--- src/rtl/fp32_pkg.sv ---
// Shared float32 field constants and ordering helpers used by the float pipeline stages.
package fp32_pkg;

    localparam int unsigned SIGN_BIT = 31;
    localparam int unsigned EXP_MSB  = 30;
    localparam int unsigned EXP_LSB  = 23;
    localparam int unsigned MANT_MSB = 22;

    localparam logic [7:0] EXP_ALL_ONES = 8'hFF;

    function automatic logic fp32_is_nan(input logic [31:0] x);
        return (x[EXP_MSB:EXP_LSB] == EXP_ALL_ONES) && (x[MANT_MSB:0] != '0);
    endfunction

    // Unsigned compare of these keys gives total float order, with +0 above -0.
    function automatic logic [31:0] fp32_order_key(input logic [31:0] x);
        return x[SIGN_BIT] ? ~x : {1'b1, x[EXP_MSB:0]};
    endfunction

endpackage

--- src/rtl/fp32_gt.sv ---
// Combinational float32 strict greater-than; NaN ranks below every non-NaN value.
module fp32_gt
    import fp32_pkg::*;
(
    input  logic [31:0] a,
    input  logic [31:0] b,
    output logic        a_gt_b,
    output logic        a_is_nan
);

    logic b_is_nan;

    always_comb begin
        a_is_nan = fp32_is_nan(a);
        b_is_nan = fp32_is_nan(b);
        if (a_is_nan) begin
            a_gt_b = 1'b0;
        end else if (b_is_nan) begin
            a_gt_b = 1'b1;
        end else begin
            a_gt_b = fp32_order_key(a) > fp32_order_key(b);
        end
    end

endmodule

--- src/rtl/sigmoid_argmax.sv ---
// Frames NUM_CLASSES sigmoid outputs and reports the argmax, its value and a threshold flag.
module sigmoid_argmax
    import fp32_pkg::*;
#(
    parameter int unsigned NUM_CLASSES = 4,
    parameter int unsigned IDX_W       = $clog2(NUM_CLASSES),
    parameter logic [31:0] THRESHOLD   = 32'h3F000000
) (
    input  logic             clk,
    input  logic             resetn,
    input  logic             clear,
    input  logic             valid_in,
    input  logic [31:0]      f_x_in,
    output logic [IDX_W-1:0] class_idx,
    output logic [31:0]      max_val,
    output logic             above_thr,
    output logic             valid_out,
    output logic             busy
);

    typedef enum logic {IDLE, ACC} state_t;

    localparam logic [IDX_W-1:0] LAST_IDX = IDX_W'(NUM_CLASSES - 1);

    state_t           state;
    logic [IDX_W-1:0] cnt;
    logic [IDX_W-1:0] best_idx;
    logic [31:0]      best_val;

    logic             take;
    logic             in_nan;
    logic [31:0]      fin_val;
    logic [IDX_W-1:0] fin_idx;
    logic             fin_nan;
    logic             fin_above;

    fp32_gt u_gt (
        .a        (f_x_in),
        .b        (best_val),
        .a_gt_b   (take),
        .a_is_nan (in_nan)
    );

    // Running best including the current sample; used both to update and to finish a frame.
    always_comb begin
        fin_val   = take ? f_x_in : best_val;
        fin_idx   = take ? cnt : best_idx;
        fin_nan   = take ? in_nan : fp32_is_nan(best_val);
        fin_above = !fin_nan && (fp32_order_key(fin_val) >= fp32_order_key(THRESHOLD));
    end

    always_ff @(posedge clk or negedge resetn) begin
        if (!resetn) begin
            state     <= IDLE;
            cnt       <= '0;
            best_idx  <= '0;
            best_val  <= '0;
            class_idx <= '0;
            max_val   <= '0;
            above_thr <= 1'b0;
            valid_out <= 1'b0;
        end else begin
            valid_out <= 1'b0;
            if (clear) begin
                state <= IDLE;
                cnt   <= '0;
            end else begin
                case (state)
                    IDLE: begin
                        if (valid_in) begin
                            best_val <= f_x_in;
                            best_idx <= '0;
                            cnt      <= IDX_W'(1);
                            state    <= ACC;
                        end
                    end
                    ACC: begin
                        if (valid_in) begin
                            best_val <= fin_val;
                            best_idx <= fin_idx;
                            if (cnt == LAST_IDX) begin
                                state     <= IDLE;
                                cnt       <= '0;
                                class_idx <= fin_idx;
                                max_val   <= fin_val;
                                above_thr <= fin_above;
                                valid_out <= 1'b1;
                            end else begin
                                cnt <= cnt + IDX_W'(1);
                            end
                        end
                    end
                    default: begin
                        state <= IDLE;
                        cnt   <= '0;
                    end
                endcase
            end
        end
    end

    assign busy = (state == ACC);

endmodule

--- config.mk ---
export PLATFORM = ihp-sg13g2
export DESIGN_NAME = sigmoid_argmax
export DESIGN_NICKNAME = d
export VERILOG_FILES = /design/src/rtl/fp32_pkg.sv /design/src/rtl/fp32_gt.sv /design/src/rtl/sigmoid_argmax.sv
export SDC_FILE = /design/constraint.sdc
export NUM_CORES = 1
export LEC_CHECK = 0
export ABC_AREA = 1
export BUFFER_PORTS_ARGS = -buffer_cell sg13g2_buf_2
export CORE_UTILIZATION = 63
export DETAILED_ROUTE_END_ITERATION = 12
export PLACE_DENSITY_LB_ADDON = 0.25
export RECOVER_POWER = 100
export REMOVE_ABC_BUFFERS = 1
export SYNTH_ARGS = -nofsm -noshare
export SYNTH_HDL_FRONTEND = slang
export SYNTH_SLANG_ARGS = --single-unit
--- constraint.sdc ---
create_clock -name clk -period 2.8 [get_ports clk]
set_input_delay 0.14 -clock clk [delete_from_list [all_inputs] [get_ports clk]]
set_output_delay 0.14 -clock clk [all_outputs]
set_load 0.02 [all_outputs]
--- ihp-sg13g2_excerpts/config.mk ---
# Some lines of ihp-sg13g2/config.mk
# The design's config.mk overrides what is set with ?=.
export DONT_USE_CELLS += \
sg13g2_lgcp_1 \
sg13g2_sighold \
sg13g2_slgcp_1 \
sg13g2_dfrbp_2
export IO_PLACER_V ?= Metal2
export IO_PLACER_H ?= Metal3
export MIN_ROUTING_LAYER    ?= Metal2
export MAX_ROUTING_LAYER    ?= Metal5
--- ihp-sg13g2_excerpts/tech.lef ---
# Some lines of ihp-sg13g2/lef/sg13g2_tech.lef
LAYER Metal1
  TYPE ROUTING ;
  DIRECTION HORIZONTAL ;
  PITCH 0.42 ;
  WIDTH 0.16 ;
END Metal1
LAYER Metal2
  TYPE ROUTING ;
  DIRECTION VERTICAL ;
  PITCH 0.48 ;
  WIDTH 0.20 ;
END Metal2
LAYER Metal3
  TYPE ROUTING ;
  DIRECTION HORIZONTAL ;
  PITCH 0.42 ;
  WIDTH 0.20 ;
END Metal3
LAYER Metal4
  TYPE ROUTING ;
  DIRECTION VERTICAL ;
  PITCH 0.48 ;
  WIDTH 0.20 ;
END Metal4
LAYER Metal5
  TYPE ROUTING ;
  DIRECTION HORIZONTAL ;
  PITCH 0.42 ;
  WIDTH 0.20 ;
END Metal5
# Some lines of ihp-sg13g2/lef/sg13g2_stdcell.lef
SITE CoreSite
  CLASS CORE ;
  SIZE 0.48 BY 3.78 ;
END CoreSite
--- ihp-sg13g2_excerpts/setRC.tcl ---
# Some lines of ihp-sg13g2/setRC.tcl
# kohm/um and pF/um, for estimates until the routed wires are extracted.
set_layer_rc -layer Metal2 -resistance 2.53519E-03 -capacitance 1.69121E-04
set_layer_rc -layer Metal3 -resistance 1.54329E-03 -capacitance 1.82832E-04
set_layer_rc -layer Metal4 -resistance 6.31424E-04 -capacitance 1.66454E-04
set_layer_rc -layer Metal5 -resistance 6.84051E-04 -capacitance 8.57431E-05
set_wire_rc -signal -resistance 2.07259E-03 -capacitance 1.73072E-04
set_wire_rc -clock -resistance 2.48603E-03 -capacitance 1.44812E-04
--- ihp-sg13g2_excerpts/cells.lib ---
/* Parts of the Liberty data used for synthesis and timing (excerpt, values as in the source). It
   holds, for a selection of cell families, the type with the most instances after synthesis (run
   1). Some cells of the worst setup path after layout (run 1) are included. Some of that path's
   arcs have their delay table, in full. The other tables are samples, cut to their first index
   points. Other cells, attributes and tables are omitted. */
/* ihp-sg13g2/lib/sg13g2_stdcell_typ_1p20V_25C.lib */
library (sg13g2_stdcell_typ_1p20V_25C) {
  delay_model : table_lookup;
  capacitive_load_unit (1,pf);
  leakage_power_unit : "1pW";
  time_unit : "1ns";
  voltage_unit : "1V";
  nom_temperature : 25;
  nom_voltage : 1.2;
  operating_conditions (sg13g2_stdcell_typ_1p20V_25C) {
    process : 1;
    temperature : 25;
    voltage : 1.2;
  }
  power_lut_template (POWER_7x7ds1) {
    variable_1 : input_transition_time;
    variable_2 : total_output_net_capacitance;
  }
  lu_table_template (TIMING_DELAY_7x7ds1) {
    variable_1 : input_net_transition;
    variable_2 : total_output_net_capacitance;
  }
  power_lut_template (passive_POWER_7x1ds1) {
    variable_1 : input_transition_time;
  }
  cell (sg13g2_a21oi_1) {
    area : 9.072;
    cell_leakage_power : 114.477;
    pin (Y) {
      direction : "output";
      function : "!((A1*A2)+B1)";
      max_capacitance : 0.3;
    }
    pin (A1) {
      direction : "input";
      capacitance : 0.00301392;
    }
    pin (A2) {
      direction : "input";
      capacitance : 0.00304949;
    }
    pin (B1) {
      direction : "input";
      capacitance : 0.00287829;
    }
  }
  cell (sg13g2_dfrbpq_1) {
    area : 48.9888;
    cell_leakage_power : 510.516;
    pin (Q) {
      direction : "output";
      function : "IQ";
      max_capacitance : 0.3;
    }
    pin (CLK) {
      direction : "input";
      capacitance : 0.00276968;
      internal_power () {
        rise_power (passive_POWER_7x1ds1) {
          index_1 ("0.0186, 0.0966");
          values ( \
            "0.0110468, 0.0106605" \
          );
        }
      }
    }
    pin (D) {
      direction : "input";
      capacitance : 0.00141962;
    }
    pin (RESET_B) {
      direction : "input";
      capacitance : 0.00508666;
    }
    ff (IQ,IQN) {
      clear : "RESET_B'";
      clocked_on : "CLK";
      next_state : "D";
    }
  }
  cell (sg13g2_nand2_1) {
    area : 7.2576;
    cell_leakage_power : 81.2456;
    pin (Y) {
      direction : "output";
      function : "!(A*B)";
      max_capacitance : 0.3;
    }
    pin (A) {
      direction : "input";
      capacitance : 0.00288593;
    }
    pin (B) {
      direction : "input";
      capacitance : 0.00297812;
    }
  }
  cell (sg13g2_nand2_2) {
    area : 10.8864;
    pin (Y) {
      direction : "output";
      function : "!(A*B)";
      max_capacitance : 0.6;
      timing () {
        related_pin : "A";
        timing_sense : negative_unate;
        timing_type : combinational;
        cell_fall (TIMING_DELAY_7x7ds1) {
          index_1 ("0.0186, 0.0966, 0.174, 0.3294, 0.6408, 1.263, 2.5074");
          index_2 ("0.001, 0.0468, 0.078, 0.1296, 0.216, 0.36, 0.6");
          values ( \
            "0.027759, 0.128487, 0.194985, 0.3049, 0.488909, 0.795165, 1.30555", \
            "0.0486642, 0.169885, 0.237191, 0.347275, 0.531201, 0.837848, 1.34838", \
            "0.0604594, 0.205843, 0.277278, 0.388975, 0.572965, 0.879277, 1.39052", \
            "0.0763355, 0.262417, 0.345925, 0.467489, 0.655471, 0.962134, 1.4726", \
            "0.099341, 0.346731, 0.452737, 0.598365, 0.809961, 1.12933, 1.64114", \
            "0.131764, 0.467953, 0.607116, 0.796369, 1.05556, 1.42464, 1.97195", \
            "0.178595, 0.631576, 0.82412, 1.07624, 1.41814, 1.88283, 2.53313" \
          );
        }
      }
    }
    pin (A) {
      direction : "input";
      capacitance : 0.00559162;
    }
    pin (B) {
      direction : "input";
      capacitance : 0.00571313;
    }
  }
  cell (sg13g2_nor2_1) {
    area : 7.2576;
    cell_leakage_power : 82.9235;
    pin (Y) {
      direction : "output";
      function : "!(A+B)";
      max_capacitance : 0.3;
    }
    pin (A) {
      direction : "input";
      capacitance : 0.00304068;
    }
    pin (B) {
      direction : "input";
      capacitance : 0.00291906;
    }
  }
  cell (sg13g2_o21ai_1) {
    area : 9.072;
    cell_leakage_power : 126.64;
    pin (Y) {
      direction : "output";
      function : "!((A1+A2)*B1)";
      max_capacitance : 0.3;
      timing () {
        related_pin : "A2";
        timing_sense : negative_unate;
        timing_type : combinational;
        cell_rise (TIMING_DELAY_7x7ds1) {
          index_1 ("0.0186, 0.0966, 0.174, 0.3294, 0.6408, 1.263, 2.5074");
          index_2 ("0.001, 0.0234, 0.039, 0.0648, 0.108, 0.18, 0.3");
          values ( \
            "0.0584838, 0.216364, 0.323736, 0.501108, 0.797254, 1.29094, 2.11355", \
            "0.0878974, 0.251992, 0.359716, 0.537206, 0.834034, 1.32767, 2.1505", \
            "0.108542, 0.286795, 0.394957, 0.572486, 0.869307, 1.3633, 2.186", \
            "0.138326, 0.351492, 0.466028, 0.646014, 0.942668, 1.43697, 2.25916", \
            "0.182284, 0.454787, 0.590403, 0.787454, 1.09313, 1.58775, 2.4096", \
            "0.246029, 0.602823, 0.773941, 1.01491, 1.36082, 1.8818, 2.7062", \
            "0.341258, 0.812032, 1.03885, 1.34698, 1.78162, 2.39048, 3.28783" \
          );
        }
      }
      internal_power () {
        related_pin : "B1";
        rise_power (POWER_7x7ds1) {
          index_1 ("0.0186, 0.0966");
          index_2 ("0.001, 0.0234, 0.039");
          values ( \
            "0.00172614, 0.00224959, 0.00224182", \
            "0.00156982, 0.00200902, 0.00204874" \
          );
        }
      }
    }
    pin (A1) {
      direction : "input";
      capacitance : 0.00337155;
    }
    pin (A2) {
      direction : "input";
      capacitance : 0.0033406;
    }
    pin (B1) {
      direction : "input";
      capacitance : 0.00320963;
    }
  }
  cell (sg13g2_or2_1) {
    area : 9.072;
    pin (X) {
      direction : "output";
      function : "(A+B)";
      max_capacitance : 0.3;
      timing () {
        related_pin : "A";
        timing_sense : positive_unate;
        timing_type : combinational;
        cell_rise (TIMING_DELAY_7x7ds1) {
          index_1 ("0.0186, 0.0966, 0.174, 0.3294, 0.6408, 1.263, 2.5074");
          index_2 ("0.001, 0.0234, 0.039, 0.0648, 0.108, 0.18, 0.3");
          values ( \
            "0.0563667, 0.122341, 0.165774, 0.237463, 0.357008, 0.555979, 0.887581", \
            "0.0935304, 0.160028, 0.203514, 0.275138, 0.394738, 0.594669, 0.925671", \
            "0.117497, 0.184864, 0.228309, 0.299867, 0.419418, 0.618627, 0.95038", \
            "0.152188, 0.221451, 0.264793, 0.336617, 0.45612, 0.655116, 0.987167", \
            "0.198737, 0.275622, 0.318411, 0.389313, 0.508599, 0.707384, 1.03908", \
            "0.261431, 0.350174, 0.393657, 0.464476, 0.583084, 0.781821, 1.1128", \
            "0.339497, 0.449747, 0.495955, 0.566761, 0.686559, 0.884863, 1.21571" \
          );
        }
      }
    }
    pin (A) {
      direction : "input";
      capacitance : 0.00246875;
    }
    pin (B) {
      direction : "input";
      capacitance : 0.00229712;
    }
  }
}
### Yosys cells after proc, flatten, opt, wreduce, memory -nomap -nowiden

Cells that the tools add are included.

| word-level totals | value |
|---|---|
| word-level logic and storage cells | 60 |
| register bits | 73 |
| output and inout port bits | 37 |
| bits of input ports | 36 |

| cells by class | value |
|---|---|
| reductions and logical operators | 9 |
| add/subtract/negate cells | 1 |
| muxes and demuxes | 28 |
| equality and inequality tests | 7 |
| bitwise gates (word level) | 5 |
| order comparisons | 2 |

Operator list:

| cell | count |
|---|---|
| two-way mux 32 bit | 6 |
| NOT 32 bit | 3 |
| case mux 32 bit (2 select lines) | 1 |
| nonzero test 23 bit | 2 |
| greater-or-equal comparator 32 bit, second input constant | 1 |
| > comparator 32 bit | 1 |
| equality test 8 bit, second input constant | 2 |
| two-way mux 2 bit | 7 |
| two-way mux 1 bit | 11 |
| case mux 2 bit (2 select lines) | 2 |
| != test 3 bit, second input constant | 2 |
| != test 2 bit, second input constant | 2 |
| AND reduction 4 bit | 1 |
| logical AND 1 bit | 3 |
| AND reduction 3 bit | 1 |
| adder 2 x 1 -> 2 bit, second input constant | 1 |
| equality test 2 bit, second input constant | 1 |
| NOT 1 bit | 2 |
| case mux 1 bit (2 select lines) | 1 |
| AND reduction 2 bit | 1 |
| logical NOT 1 bit | 1 |

### Logic depth before layout (Yosys ltp)

Gate-level depths: netlist (run 1).

| logic depth | value |
|---|---|
| word-level depth | 10 |
| depth in mapped cells | 24 |
| depth with buffers taken out | 22 |

### Hierarchy

A second synthesis (run 1) with hierarchy kept.

| second synthesis, totals | value |
|---|---|
| cells, all modules | 713 |
| area, all modules | 10003.5 µm² |

Modules (own cells, without submodules):

| module | sequential area each (µm²) | cells each | times used | area each (µm²) |
|---|---|---|---|---|
| sigmoid_argmax | 3576.2 | 401 | 1 | 6565.2 |
| fp32_gt | 0.0 | 312 | 1 | 3438.3 |

### Worst setup path after synthesis (run 1)

No wires, ideal clock.

| timing | value |
|---|---|
| path type | input -> register |
| start | input port f_x_in[31] |
| end | register best_val[10] |
| arrival time | 1687 ps |
| stages on the path | 21 |
| buffers on the path | 6 |
| library setup time | 124 ps |
| data required time | 2676 ps |
| slack | 989 ps |
| cells stage by stage | buf_8 -> buf_16 -> buf_8 -> xor2_1 -> nand2_1 -> nand2_2 -> nor4_2 -> nand3b_1 -> nor2_2 -> nand2_1 -> nand2_1 -> nand2_2 -> nand2_2 -> nand2_2 -> buf_8 -> buf_16 -> buf_16 -> o21ai_1 -> a21oi_1 -> o21ai_1 -> o21ai_1 |

| on the way | value |
|---|---|
| cells in the longest elaborated chain, start to end | 8 |

RTL lines:

| element | RTL line | text |
|---|---|---|
| from (decl) | sigmoid_argmax.sv:13 | `input logic [31:0] f_x_in,` |
| NOT 32 bit | fp32_pkg.sv:17 | `return x[SIGN_BIT] ? ~x : {1'b1, x[EXP_MSB:0]};` |
| two-way mux 32 bit (*) | fp32_pkg.sv:17 |  |
| > comparator 32 bit (*) | fp32_gt.sv:21 | `a_gt_b = fp32_order_key(a) > fp32_order_key(b);` |
| two-way mux 1 bit (*) | fp32_gt.sv:18 | `end else if (b_is_nan) begin` |
| two-way mux 1 bit (*) | fp32_gt.sv:16 | `if (a_is_nan) begin` |
| two-way mux 32 bit (*) | sigmoid_argmax.sv:46 | `fin_val = take ? f_x_in : best_val;` |
| two-way mux 32 bit (*) | sigmoid_argmax.sv:78 | `if (valid_in) begin` |
| case mux 32 bit (2 select lines) (*) | sigmoid_argmax.sv:68 | `case (state)` |
| to (signal assigned) | sigmoid_argmax.sv:71 | `best_val <= f_x_in;` |
| to (signal assigned) | sigmoid_argmax.sv:79 | `best_val <= fin_val;` |
| to (decl) | sigmoid_argmax.sv:28 | `logic [31:0] best_val;` |

Mark *: on every way between the ends. The rest lies on a longest branch, timed or not. The select of a mux whose other input is x is not followed.
A chain may end at the register's enable or synchronous reset.

### Final worst setup path (run 1)

| timing | value |
|---|---|
| start | register best_val[31] |
| end | register best_val[8] |

| on the way | value |
|---|---|
| cells in the longest elaborated chain, start to end | 8 |

RTL lines:

| element | RTL line |
|---|---|
| NOT 32 bit | fp32_pkg.sv:17 |
| two-way mux 32 bit (*) | fp32_pkg.sv:17 |
| > comparator 32 bit (*) | fp32_gt.sv:21 |
| two-way mux 1 bit (*) | fp32_gt.sv:18 |
| two-way mux 1 bit (*) | fp32_gt.sv:16 |
| two-way mux 32 bit (*) | sigmoid_argmax.sv:46 |
| two-way mux 32 bit (*) | sigmoid_argmax.sv:78 |
| case mux 32 bit (2 select lines) (*) | sigmoid_argmax.sv:68 |

Marks and branches as above.

### The excerpt's cells in the synthesized netlist (run 1)

Cells by type:

| library cell | count | area (µm²) |
|---|---|---|
| o21ai_1 | 107 | 970.7 |
| nand2_1 | 101 | 733.0 |
| nor2_1 | 78 | 566.1 |
| dfrbpq_1 | 73 | 3576.2 |
| a21oi_1 | 71 | 644.1 |
| nand2_2 | 10 | 108.9 |
| or2_1 | 7 | 63.5 |
| types not in the excerpt (22) | 225 | 2652.5 |
| all cells | 672 | 9315.0 |

### Slew, load and delay along the final worst setup path (run 1)

Extracted parasitics: loads include the wires, and delays are computed at the effective capacitance, not at the whole load.

| launch | value |
|---|---|
| path type | register -> register |
| clock arrival at the launching flip-flop | 0.3277 ns |

Arc by arc:

| library cell | timing arc | edges | input wire delay (ns) | slew at the input (ns) | fanout | output load (pF) | cell delay (ns) |
|---|---|---|---|---|---|---|---|
| dfrbpq_1 | CLK -> Q | rise -> rise | 0.0000 | 0.0334 | 8 | 0.0405 | 0.2760 |
| buf_2 | A -> X | rise -> rise | 0.0003 | 0.1689 | 4 | 0.0250 | 0.1540 |
| buf_2 | A -> X | rise -> rise | 0.0004 | 0.0643 | 8 | 0.0555 | 0.1605 |
| xnor2_1 | A -> Y | rise -> rise | 0.0010 | 0.1196 | 2 | 0.0089 | 0.1362 |
| or2_1 | A -> X | rise -> rise | 0.0001 | 0.1067 | 2 | 0.0092 | 0.1211 |
| nand2_1 | A -> Y | rise -> fall | 0.0001 | 0.0483 | 2 | 0.0085 | 0.0725 |
| nor2_1 | B -> Y | fall -> rise | 0.0001 | 0.0623 | 1 | 0.0048 | 0.0719 |
| nand2_1 | B -> Y | rise -> fall | 0.0000 | 0.0636 | 2 | 0.0075 | 0.0782 |
| nor2_1 | A -> Y | fall -> rise | 0.0001 | 0.0580 | 2 | 0.0085 | 0.0989 |
| nand2_1 | B -> Y | rise -> fall | 0.0001 | 0.0897 | 1 | 0.0042 | 0.0726 |
| nand2_1 | A -> Y | fall -> rise | 0.0000 | 0.0425 | 1 | 0.0043 | 0.0395 |
| nand2_1 | A -> Y | rise -> fall | 0.0000 | 0.0324 | 1 | 0.0037 | 0.0457 |
| nand2_1 | A -> Y | fall -> rise | 0.0000 | 0.0366 | 1 | 0.0065 | 0.0445 |
| nand2_2 | A -> Y | rise -> fall | 0.0001 | 0.0435 | 1 | 0.0074 | 0.0494 |
| nand2_2 | A -> Y | fall -> rise | 0.0001 | 0.0377 | 7 | 0.0336 | 0.0760 |
| nand2_2 | A -> Y | rise -> fall | 0.0004 | 0.0959 | 7 | 0.0288 | 0.1218 |
| buf_2 | A -> X | fall -> fall | 0.0004 | 0.1431 | 8 | 0.0353 | 0.1590 |
| buf_1 | A -> X | fall -> fall | 0.0010 | 0.0686 | 2 | 0.0127 | 0.1029 |
| buf_1 | A -> X | fall -> fall | 0.0002 | 0.0486 | 8 | 0.0369 | 0.1506 |
| o21ai_1 | A2 -> Y | fall -> rise | 0.0013 | 0.1197 | 2 | 0.0097 | 0.1592 |
| a21oi_1 | A1 -> Y | rise -> fall | 0.0000 | 0.1413 | 1 | 0.0039 | 0.0947 |
| o21ai_1 | B1 -> Y | fall -> rise | 0.0000 | 0.0632 | 1 | 0.0061 | 0.0600 |
| o21ai_1 | B1 -> Y | rise -> fall | 0.0001 | 0.1057 | 1 | 0.0029 | 0.0625 |

| at the end point | value |
|---|---|
| arrival time | 2.7410 ns |
| data required time | 3.0102 ns |
| slack | 0.2692 ns |

==> flow_metrics.tcl, run 1 <==
set metrics [dict create \
    layout_min_cycle_time_ps 2530 \
    track_usage_pct 10.3 \
    synth_compound_area_share_pct 17.7 \
    die_y_um 157 \
    viasPerCell 6.13 \
    path_buf_inv 5 \
    slowest_stage "dfrbpq_1" \
    drc 0 \
    p_per_area_nw_per_um2 322 \
    run_status "finished, violations left" \
    cp.arrival_ps 2740 \
    synth_comb_area_leader "simple AND/OR/NAND/NOR gates" \
    violations "fanout limit" \
    fmax_mhz 395 \
    hp-start "clear" \
    die_w_um 157 \
    synth_xor_area_share_pct 11.1 \
    cts_tree "built" \
    ys_ff_latch 73 \
    cts_buffer_depth 2 \
    reg2reg_from "best_val[31]" \
    rows 31 \
    start_util_pct 65.7 \
    antennaDiodeCount 0 \
    hold-path-cell-count 4 \
    crit_type "flop to flop" \
    slew_viol_final 0 \
    synthSimpleGateAreaFrac_pct 21.9 \
    yosysWarnings 1 \
    crit_path_max_fanout 8 \
    grt_pass1_vias 4858 \
    grt_max_degree 17 \
    rr_endpoint "best_val[8]" \
    drive_above_1_share_pct 8.56 \
    setup_viol 0 \
    synthTopCellsByArea "dfrbpq_1 38%, o21ai_1 10%, nand2_1 7.9%, a21oi_1 6.9%, xnor2_1 6.2%" \
    overflow 0 \
    nWellTaps 0 \
    dpl.hpwl_mm 14.4 \
    cts_buffers 17 \
    globalplace.congestion 0.483 \
    io_buffers 72 \
    cts_sinks 73 \
    fin_skew_ps 5.44 \
    cts_root_buf "buf_4" \
    worstPathRequired_ps 3010 \
    dr.pass1.iters 4 \
    path_clk_slew_ps 30 \
    path_delay_family "simple AND/OR/NAND/NOR gates" \
    path_cells "buf_2 -> buf_2 -> xnor2_1 -> or2_1 -> nand2_1 -> nor2_1 -> nand2_1 -> nor2_1 -> nand2_1 -> nand2_1 -> nand2_1 -> nand2_1 -> nand2_2 -> nand2_2 -> nand2_2 -> buf_2 -> buf_1 -> buf_1 -> o21ai_1 -> a21oi_1 -> o21ai_1 -> o21ai_1" \
    rsz0062_at_grt "no" \
    yosysMostFrequentCell "o21ai_1" \
    drv_fanout 1 \
    p_leak_uw 0.306 \
    dieArea_um2 24500 \
    synth.top_cell.area_share_pct 38.4 \
    drv_cap 0 \
    max_stage_delay_ps 280 \
    tns_ps 0 \
    final_util_pct 71.3 \
    postPlaceCellArea_um2 9750 \
    hp-class "primary input to flop" \
    hold_slack_ps 40.8 \
    max-vdd-ir-drop_mv 6.54 \
    ys_dominant_reg_cell "dfrbpq_1" \
    antenna_left 0 \
    num_vias 4869 \
    hold-path-endpoint "busy" \
    antenna_found_initial 0 \
    hold_viol 0 \
    yosys.area.top_type "dfrbpq_1" \
    critPathLaunchType "flop" \
    coreArea_um2 14200 \
    worstSetupEndpointType "flop" \
    initialDrtViolationCount 279 \
    reg2reg_slack_ps 270 \
    fin_area_um2 10100 \
    r2r.worst_path.cells 22 \
    nNetsFinal 825 \
    io-pin-count 73 \
    finalCritPeriodShare_pct 90.4 \
    synth_cells 672 \
    synthMuxAreaShare_pct 0.195 \
    syn_area_per_cell_um2 13.9 \
    yosysSeqAreaShare_pct 38.4 \
    ys_top_cells_by_count "107 x o21ai_1, 101 x nand2_1, 78 x nor2_1, 73 x dfrbpq_1, 71 x a21oi_1" \
    grt_pass1_wl_mm 29.8 \
    clock_latency_ps 330 \
    wl_per_cell_um 22.5 \
    worst_pin_slew_ps 374 \
    yosys.cell_types.count 29 \
    syn_area_um2 9320 \
    cts_setup_buffers 0 \
    fin_total_pwr_uw 3250 \
    cpMostUsedCell "nand2_1" \
    wl_mm 17.9 \
    syn_to_final_growth_pct 8.55 \
    htreeDepth 4 \
    slew_headroom_pct 85.1 \
]
==> state kept, by name, indices dropped and copies added (netlist names) <==
signal	cells
best_val	32
max_val	32
best_idx	2
class_idx	2
cnt	2
above_thr	1
busy	1
valid_out	1
==> power by group <==
part           internal, uW  switching [uW]
clock network           438             283
registers              1550            54.5
logic                   340             587
total                  2330             925
==> worst max path at each step <==
stage               depth (start not counted)  slack, ps      endpoint          from
floorplan                                  17         20  best_val[30]  best_val[31]
global placement                           20        450   best_val[5]    f_x_in[31]
detailed placement                         22        220   best_val[8]  best_val[31]
CTS                                        22        170   best_val[8]  best_val[31]
global route                               22         20   best_val[8]  best_val[31]
finish                                     22        270   best_val[8]  best_val[31]
==> cell usage in the layout (no fill, tap or decap) <==
| master | netlist | layout |
|---|---|---|
| xnor2_1 | 40 | 40 |
| nand2b_2 | 1 | 1 |
| or2_1 | 7 | 7 |
| nor4_1 | 11 | 11 |
| a22oi_1 | 3 | 3 |
| nand3_1 | 12 | 12 |
| nor4_2 | 1 | 1 |
| nand2_2 | 10 | 9 |
| mux2_1 | 1 | 1 |
| buf_1 | 16 | 98 |
| o21ai_1 | 107 | 107 |
| nor2_1 | 78 | 78 |
| xor2_1 | 31 | 31 |
| nand4_1 | 5 | 5 |
| nor2_2 | 1 | 1 |
| nand3b_1 | 4 | 4 |
| nor3_1 | 8 | 8 |
| buf_4 | 1 | 2 |
| nand2b_1 | 7 | 7 |
| nor3_2 | 1 | 1 |
| dfrbpq_1 | 73 | 73 |
| nor2b_1 | 3 | 3 |
| and2_1 | 1 | 1 |
| buf_2 | 6 | 37 |
| a21oi_1 | 71 | 71 |
| nand2_1 | 101 | 102 |
| buf_8 | 8 | 16 |
| inv_1 | 57 | 64 |
==> worst register-to-register path, delay by kind of cell (launching register included) <==
family	cells	stage delay (ps)
and+or+nand+nor	12	890
buffers and inverters	5	720
AOI/OAI and AO/OA	4	370
DFF	1	280
xor gates and xnor gates	1	140
==> routing by layer <==
| metal | global-route usage (%) | part of all wire, % | wire length [um] | vias up |
|---|---|---|---|---|
| Metal1 | - | - | - | 2503 |
| Metal2 | 26.4 | 53 | 9460 | 2196 |
| Metal3 | 15.8 | 43 | 7630 | 168 |
| Metal4 | 0.149 | 4.3 | 777 | 2 |
| Metal5 | 0 | 0.15 | 26 | - |
==> area by class of cell <==
type	count	area [um2]
Timing Repair Buffer	136	1060
Fill cell	714	4060
Inverter	57	310
Multi-Input combinational cell	504	4730
Sequential cell	73	3580
Clock inverter	7	38.1
Clock buffer	17	392
==> repair_timing <==
action | 4_1_cts | 5_1_grt
setup endpoints to repair | 0 | 5
endpoints found under the hold margin | 0 | 0
hold buffers | 0 | 0
resized for setup | 0 | 3
==> logic make-up after synthesis <==
group / Yosys count
and+or+nand+nor: 251
AOI/OAI and AO/OA: 181
buffers and inverters: 95
DFF: 73
xor gates and xnor gates: 71
muxes: 1
==> metrics by stage <==
| step | instances | setup WS (ps) |
|---|---|---|
| 3_3_place_gp | 769 | 450 |
| 2_1_floorplan | 634 | 20.3 |
| 6_report | 794 | 269 |
| 4_1_cts | 794 | 174 |
| 3_5_place_dp | 770 | 223 |
| 5_1_grt | 794 | 18.0 |
Note: power is estimated with default switching activity, not from simulation.
==> run 2, diff against run 1 <==
CORE_ASPECT_RATIO = 1.25   (was unset)
SKIP_LAST_GASP = 1   (was unset)
==> run 2 against run 1 <==
Compared with the run above:
- sequential power about the same
- largest cell class unchanged
- critical endpoint is now best_val[12]
- the run still ends with fanout limit unresolved
- clock power up 2%
- worst hold slack lost 22 ps
==> flow_metrics.tcl, run 2 (synthesis results as in run 1) <==
set metrics [dict create \
    dpl.hpwl_mm 14.4 \
    cts_buffers 17 \
    antennaDiodeCount 0 \
    globalplace.congestion 0.496 \
    dieArea_um2 24600 \
    grt_max_degree 17 \
    run_status "finished, violations left" \
    hold_viol 0 \
    p_leak_uw 0.315 \
    setup_viol 0 \
    hp-class "primary input to flop" \
    cts_root_buf "buf_4" \
    clkPwrFrac_pct 22.5 \
    tns_ps 0 \
    cp.arrival_ps 2790 \
    clock_latency_ps 330 \
    drc 0 \
    reg2reg_from "best_val[31]" \
    nWellTaps 0 \
    worstSetupEndpointType "flop" \
    cts_sinks 73 \
    path_clk_slew_ps 30 \
    overflow 0 \
    final_cell_mix "107 x o21ai_1, 102 x nand2_1, 100 x buf_1" \
    io-pin-count 73 \
    htreeDepth 4 \
    slew_headroom_pct 84.3 \
    p_int_uw 2330 \
    die_w_um 144 \
    reg2reg_slack_ps 220 \
    cts_tree "built" \
    fin_area_um2 10100 \
    io_buffers 72 \
    violations "fanout limit" \
    slew_viol_final 0 \
    switchingPower_uw 938 \
    wl_metal2_mm 9.98 \
    coreArea_um2 14400 \
    worst_pin_slew_ps 393 \
    die_y_um 171 \
    hp-start "valid_in" \
    metal4_length_um 868 \
    rr_endpoint "best_val[12]" \
    num_vias 4874 \
    final_common_cell "o21ai_1" \
    fill_cells 721 \
    hold-path-endpoint "busy" \
    fmax_mhz 388 \
    max-vdd-ir-drop_mv 4.15 \
    drv_cap 0 \
    pwr-share-seq_pct 49.2 \
    wl_mm 18.1 \
    cts_buffer_depth 2 \
    fin_skew_ps 2.42 \
    hold-path-cell-count 4 \
    grt_pass1_wl_mm 29.5 \
    crit_type "flop to flop" \
    antenna_found_initial 0 \
    nNetsFinal 828 \
    start_util_pct 64.9 \
    swShare_pct 28.7 \
    cts_setup_buffers 0 \
    critPathLaunchType "flop" \
    combPwrFrac_pct 28.3 \
    rsz0062_at_grt "no" \
    cts.repair.resized 0 \
    syn_to_final_growth_pct 8.90 \
    place_ws_ps 264 \
    p_per_area_nw_per_um2 322 \
    reg_top3 "best_val (32), max_val (32)" \
    drive_above_1_share_pct 8.41 \
    wl_per_cell_um 22.7 \
    crit_path_max_fanout 8 \
    viasPerCell 6.12 \
    r2r.worst_path.cells 19 \
    layout_setup_ws_ps 224 \
    initialDrtViolationCount 265 \
    dr.pass1.iters 4 \
    grt_pass1_vias 4773 \
    track_usage_pct 10.3 \
    worstPathRequired_ps 3010 \
    postPlaceCellArea_um2 9780 \
    drv_fanout 1 \
    rows 35 \
    antenna_left 0 \
    wl_metal3_mm 7.28 \
    hold_slack_ps 18.5 \
    layout_min_cycle_time_ps 2580 \
    finalCritPeriodShare_pct 92.0 \
]
run 2: through the flow:
step / std cells / total power, uW / utilization (%)
2_1_floorplan: 634 / 2260 / -
3_3_place_gp: 772 / 2490 / 68.2
3_5_place_dp: 772 / 2530 / 68.2
4_1_cts: 797 / 3270 / 71.3
5_1_grt: 797 / 3440 / 70.7
6_report: 797 / 3270 / 70.7
run 2: worst max-delay path by stage:
| stage | from | to | slack [ps] | cells past startpoint |
|---|---|---|---|---|
| CTS | best_val[31] | best_val[12] | 240 | 19 |
| finish | best_val[31] | best_val[12] | 220 | 19 |
| floorplan | best_val[31] | best_val[30] | 20 | 17 |
| global placement | best_val[31] | best_val[16] | 450 | 18 |
| global route | best_val[31] | best_val[10] | 0.1 | 21 |
| detailed placement | best_val[31] | best_val[13] | 260 | 19 |
run 2: final cells by class:
| cell class | instances | area [um2] | area share [%] |
|---|---|---|---|
| repair buffers | 139 | 1100 | 10.9 |
| flip-flops and latches | 73 | 3580 | 35.3 |
| multi-input cells | 504 | 4730 | 46.6 |
| inverters | 57 | 310 | 3.06 |
| clock buffers | 17 | 392 | 3.86 |
| clock inverters | 7 | 38.1 | 0.376 |
run 2: timing repair:
action | 4_1_cts | 5_1_grt
endpoints found under the hold margin | 1 | 0
hold buffers | 1 | 0
setup endpoints to repair | 0 | 0
run 2: worst max-delay path, cell delays in order, from the launching register on:
cell and delay (ps):
dfrbpq_1 290, buf_1 260, xor2_1 200, or2_1 110
nand2b_2 60, nor4_2 140, nand3b_1 150, nor2_2 80
nand3_1 90, nand2_2 60, nand2_2 110, nand2_2 100
buf_2 150, buf_2 110, buf_1 170, nand2_1 80
o21ai_1 80, a21oi_1 100, o21ai_1 50, o21ai_1 70
run 2: power by group through the flow:
stage,Combinational [uW],Clock [uW],Sequential [uW]
after floorplan,616,0,1640
after global placement,871,0,1620
after detailed placement,914,0,1620
after CTS,920,747,1610
after global routing,1030,785,1620
final,925,736,1610
run 2: routing by layer:
metal   vias up  share of wire [%]  track usage (%)
Metal1     2504                  -                -
Metal2     2208                 55             27.4
Metal3      162                 40             14.8
Metal4        0                4.8            0.407
Metal5        -                  0                0
==> run 3, diff against run 2 <==
SKIP_LAST_GASP = unset   (was 1)
SYNTH_HIERARCHICAL = 1   (was unset)
==> run 3 against run 2 <==
Compared with the run above:
- the run still ends with fanout limit unresolved
- routed wire length increased by 5.3%
- die area increased by 5.7%
- combinational power increased by 3.0%
- flip-flop and latch count unchanged
- first-iteration DRC count increased by 34%
- worst setup slack improved by 68 ps
- synthesized area increased by 7.4%
- sequential share of layout area decreased by 2.4 points
- critical path type unchanged
- largest power group unchanged
- highest routed layer is now Metal5
==> flow_metrics.tcl, run 3 <==
set metrics [dict create \
    cts_buffer_depth 2 \
    syn_to_final_growth_pct 8.74 \
    run_status "finished, violations left" \
    reg2reg_slack_ps 290 \
    max-vdd-ir-drop_mv 9.41 \
    overflow 0 \
    cts_sinks 73 \
    initialDrtViolationCount 354 \
    crit_path_max_fanout 8 \
    antennaDiodeCount 0 \
    grt_max_degree 17 \
    critPathLaunchType "flop" \
    slew_viol_final 0 \
    worstSetupEndpointType "flop" \
    tns_ps 0 \
    p_per_area_nw_per_um2 303 \
    p_leak_uw 0.335 \
    cts_tree "built" \
    rr_endpoint "above_thr" \
    drc 0 \
    cp-endpoint "above_thr" \
    antenna_left 0 \
    final_cell_mix "166 x nand2_1, 96 x buf_1, 81 x inv_1" \
    rsz0062_at_grt "no" \
    yosysWarnings 4 \
    ys_dominant_reg_cell "dfrbpq_1" \
    cts_buffers 17 \
    layout_min_cycle_time_ps 2510 \
    clock_latency_ps 340 \
    cts_root_buf "buf_4" \
    violations "fanout limit" \
    viasPerCell 6.13 \
    synth.top_cell.area_share_pct 35.7 \
    dieArea_um2 26000 \
    start_util_pct 65.5 \
    reg_top3 "best_val (32), max_val (32)" \
    globalplace.congestion 0.487 \
    cp.arrival_ps 2730 \
    setup_viol 0 \
    nWellTaps 0 \
    final_common_cell "nand2_1" \
    grt_pass1_vias 4944 \
    postCtsHoldBufs 3 \
    drive_above_1_share_pct 11.1 \
    r2r.worst_path.cells 23 \
    nNetsFinal 870 \
    num_vias 5146 \
    io_buffers 72 \
    syn_area_um2 10000 \
    grt_pass1_wl_mm 31.1 \
    path_clk_slew_ps 40 \
    rows 36 \
    fin_skew_ps 5.67 \
    yosys.cell_types.count 30 \
    postPlaceCellArea_um2 10500 \
    ys_top_cells_by_count "165 x nand2_1, 73 x dfrbpq_1, 71 x inv_1, 56 x xnor2_1, 52 x o21ai_1" \
    htreeDepth 4 \
    yosys.area.top_type "dfrbpq_1" \
    fin_area_um2 10900 \
    coreArea_um2 15300 \
    antenna_found_initial 0 \
    crit_type "flop to flop" \
    io-pin-count 73 \
    dpl.hpwl_mm 15.4 \
    syn_area_per_cell_um2 14.0 \
    hp-class "primary input to flop" \
    startpoint "best_val[31]" \
    synth_cells 713 \
    wl_mm 19.1 \
    ys_ff_latch 73 \
    dr.pass1.iters 4 \
    drv_cap 0 \
    drv_fanout 1 \
    slew_headroom_pct 86.9 \
    track_usage_pct 10.4 \
    die_y_um 176 \
    cts.repair.resized 0 \
    finalCritPeriodShare_pct 89.6 \
    synthTopCellsByArea "dfrbpq_1 36%, nand2_1 12%, xnor2_1 8.1%, mux2_1 5.6%, o21ai_1 4.7%" \
    fmax_mhz 399 \
    wl_per_cell_um 22.8 \
    yosysSeqAreaShare_pct 35.7 \
    yosysMostFrequentCell "nand2_1" \
    die_w_um 148 \
    worstPathRequired_ps 3020 \
    reg2reg_from "best_val[31]" \
    worst_pin_slew_ps 328 \
    cts_setup_buffers 0 \
    hold_viol 0 \
]
run 3: report_power, final:
part           total [uW]  internal (uW)  switching, uW
logic                 953            372            581
clock network         736            439            297
registers            1610           1530           82.9
run 3: metrics by stage:
stage	cells	utilization, %	setup slack, ps	hold slack [ps]	total power (uW)
after CTS	839	71.7	314	8.19	3310
final	839	71.2	292	31.7	3300
after global placement	812	68.6	394	279	2530
after detailed placement	812	68.6	329	289	2570
after global routing	839	71.2	32.1	0.444	3470
after floorplan	677	-	-267	237	2290
run 3: how the worst min path moves through the flow:
stage / from / end / slack [ps] / cells after the start
floorplan: resetn / above_thr / 240 / 0
global placement: max_val[30] / max_val[30] / 280 / 2
detailed placement: max_val[29] / max_val[29] / 290 / 2
CTS: clear / cnt[1] / 8 / 4
global route: f_x_in[11] / best_val[11] / 0.4 / 3
finish: clear / cnt[1] / 30 / 4
run 3: per-layer routing:
layer | track usage, % | wire length, um | up-vias
Metal1 | - | - | 2613
Metal3 | 14.9 | 7530 | 203
Metal5 | 0 | 37 | -
Metal2 | 27.8 | 10400 | 2325
Metal4 | 0.0876 | 1170 | 5
run 3: critical path, cell delays in order (launching register included):
cell and delay [ps]:
dfrbpq_1 280, buf_2 180, buf_1 200, xor2_1 150, nand2_1 100, nand3_1 70, nor2b_1 40, nor2b_1 60
nand2_1 70, nor2_1 80, nor2_1 50, nor2_1 80, nand2_2 60, nand2_2 40, a21oi_2 90, inv_1 70
buf_1 170, nand2_1 100, and2_1 120, nor2_1 90, nand2_1 70, nand2_1 50, nand3_1 110, nand2_1 50
run 3: area by class of cell:
type	count	area (um2)
Timing Repair Buffer	138	1120
Clock inverter	7	38.1
Sequential cell	73	3580
Inverter	75	410
Clock buffer	17	392
Multi-Input combinational cell	529	5340
Fill cell	749	4410
run 3: kinds of logic (layout without fill, tap and decap cells):
| logic type | after synthesis | count (layout) | share of synthesized area, % |
|---|---|---|---|
| simple gates | 288 | 288 | 23.5 |
| compound gates | 123 | 123 | 11.7 |
| buf+inv | 111 | 237 | 10.8 |
| xor+xnor | 87 | 87 | 12.6 |
| flops | 73 | 73 | 35.7 |
| mux | 31 | 31 | 5.62 |
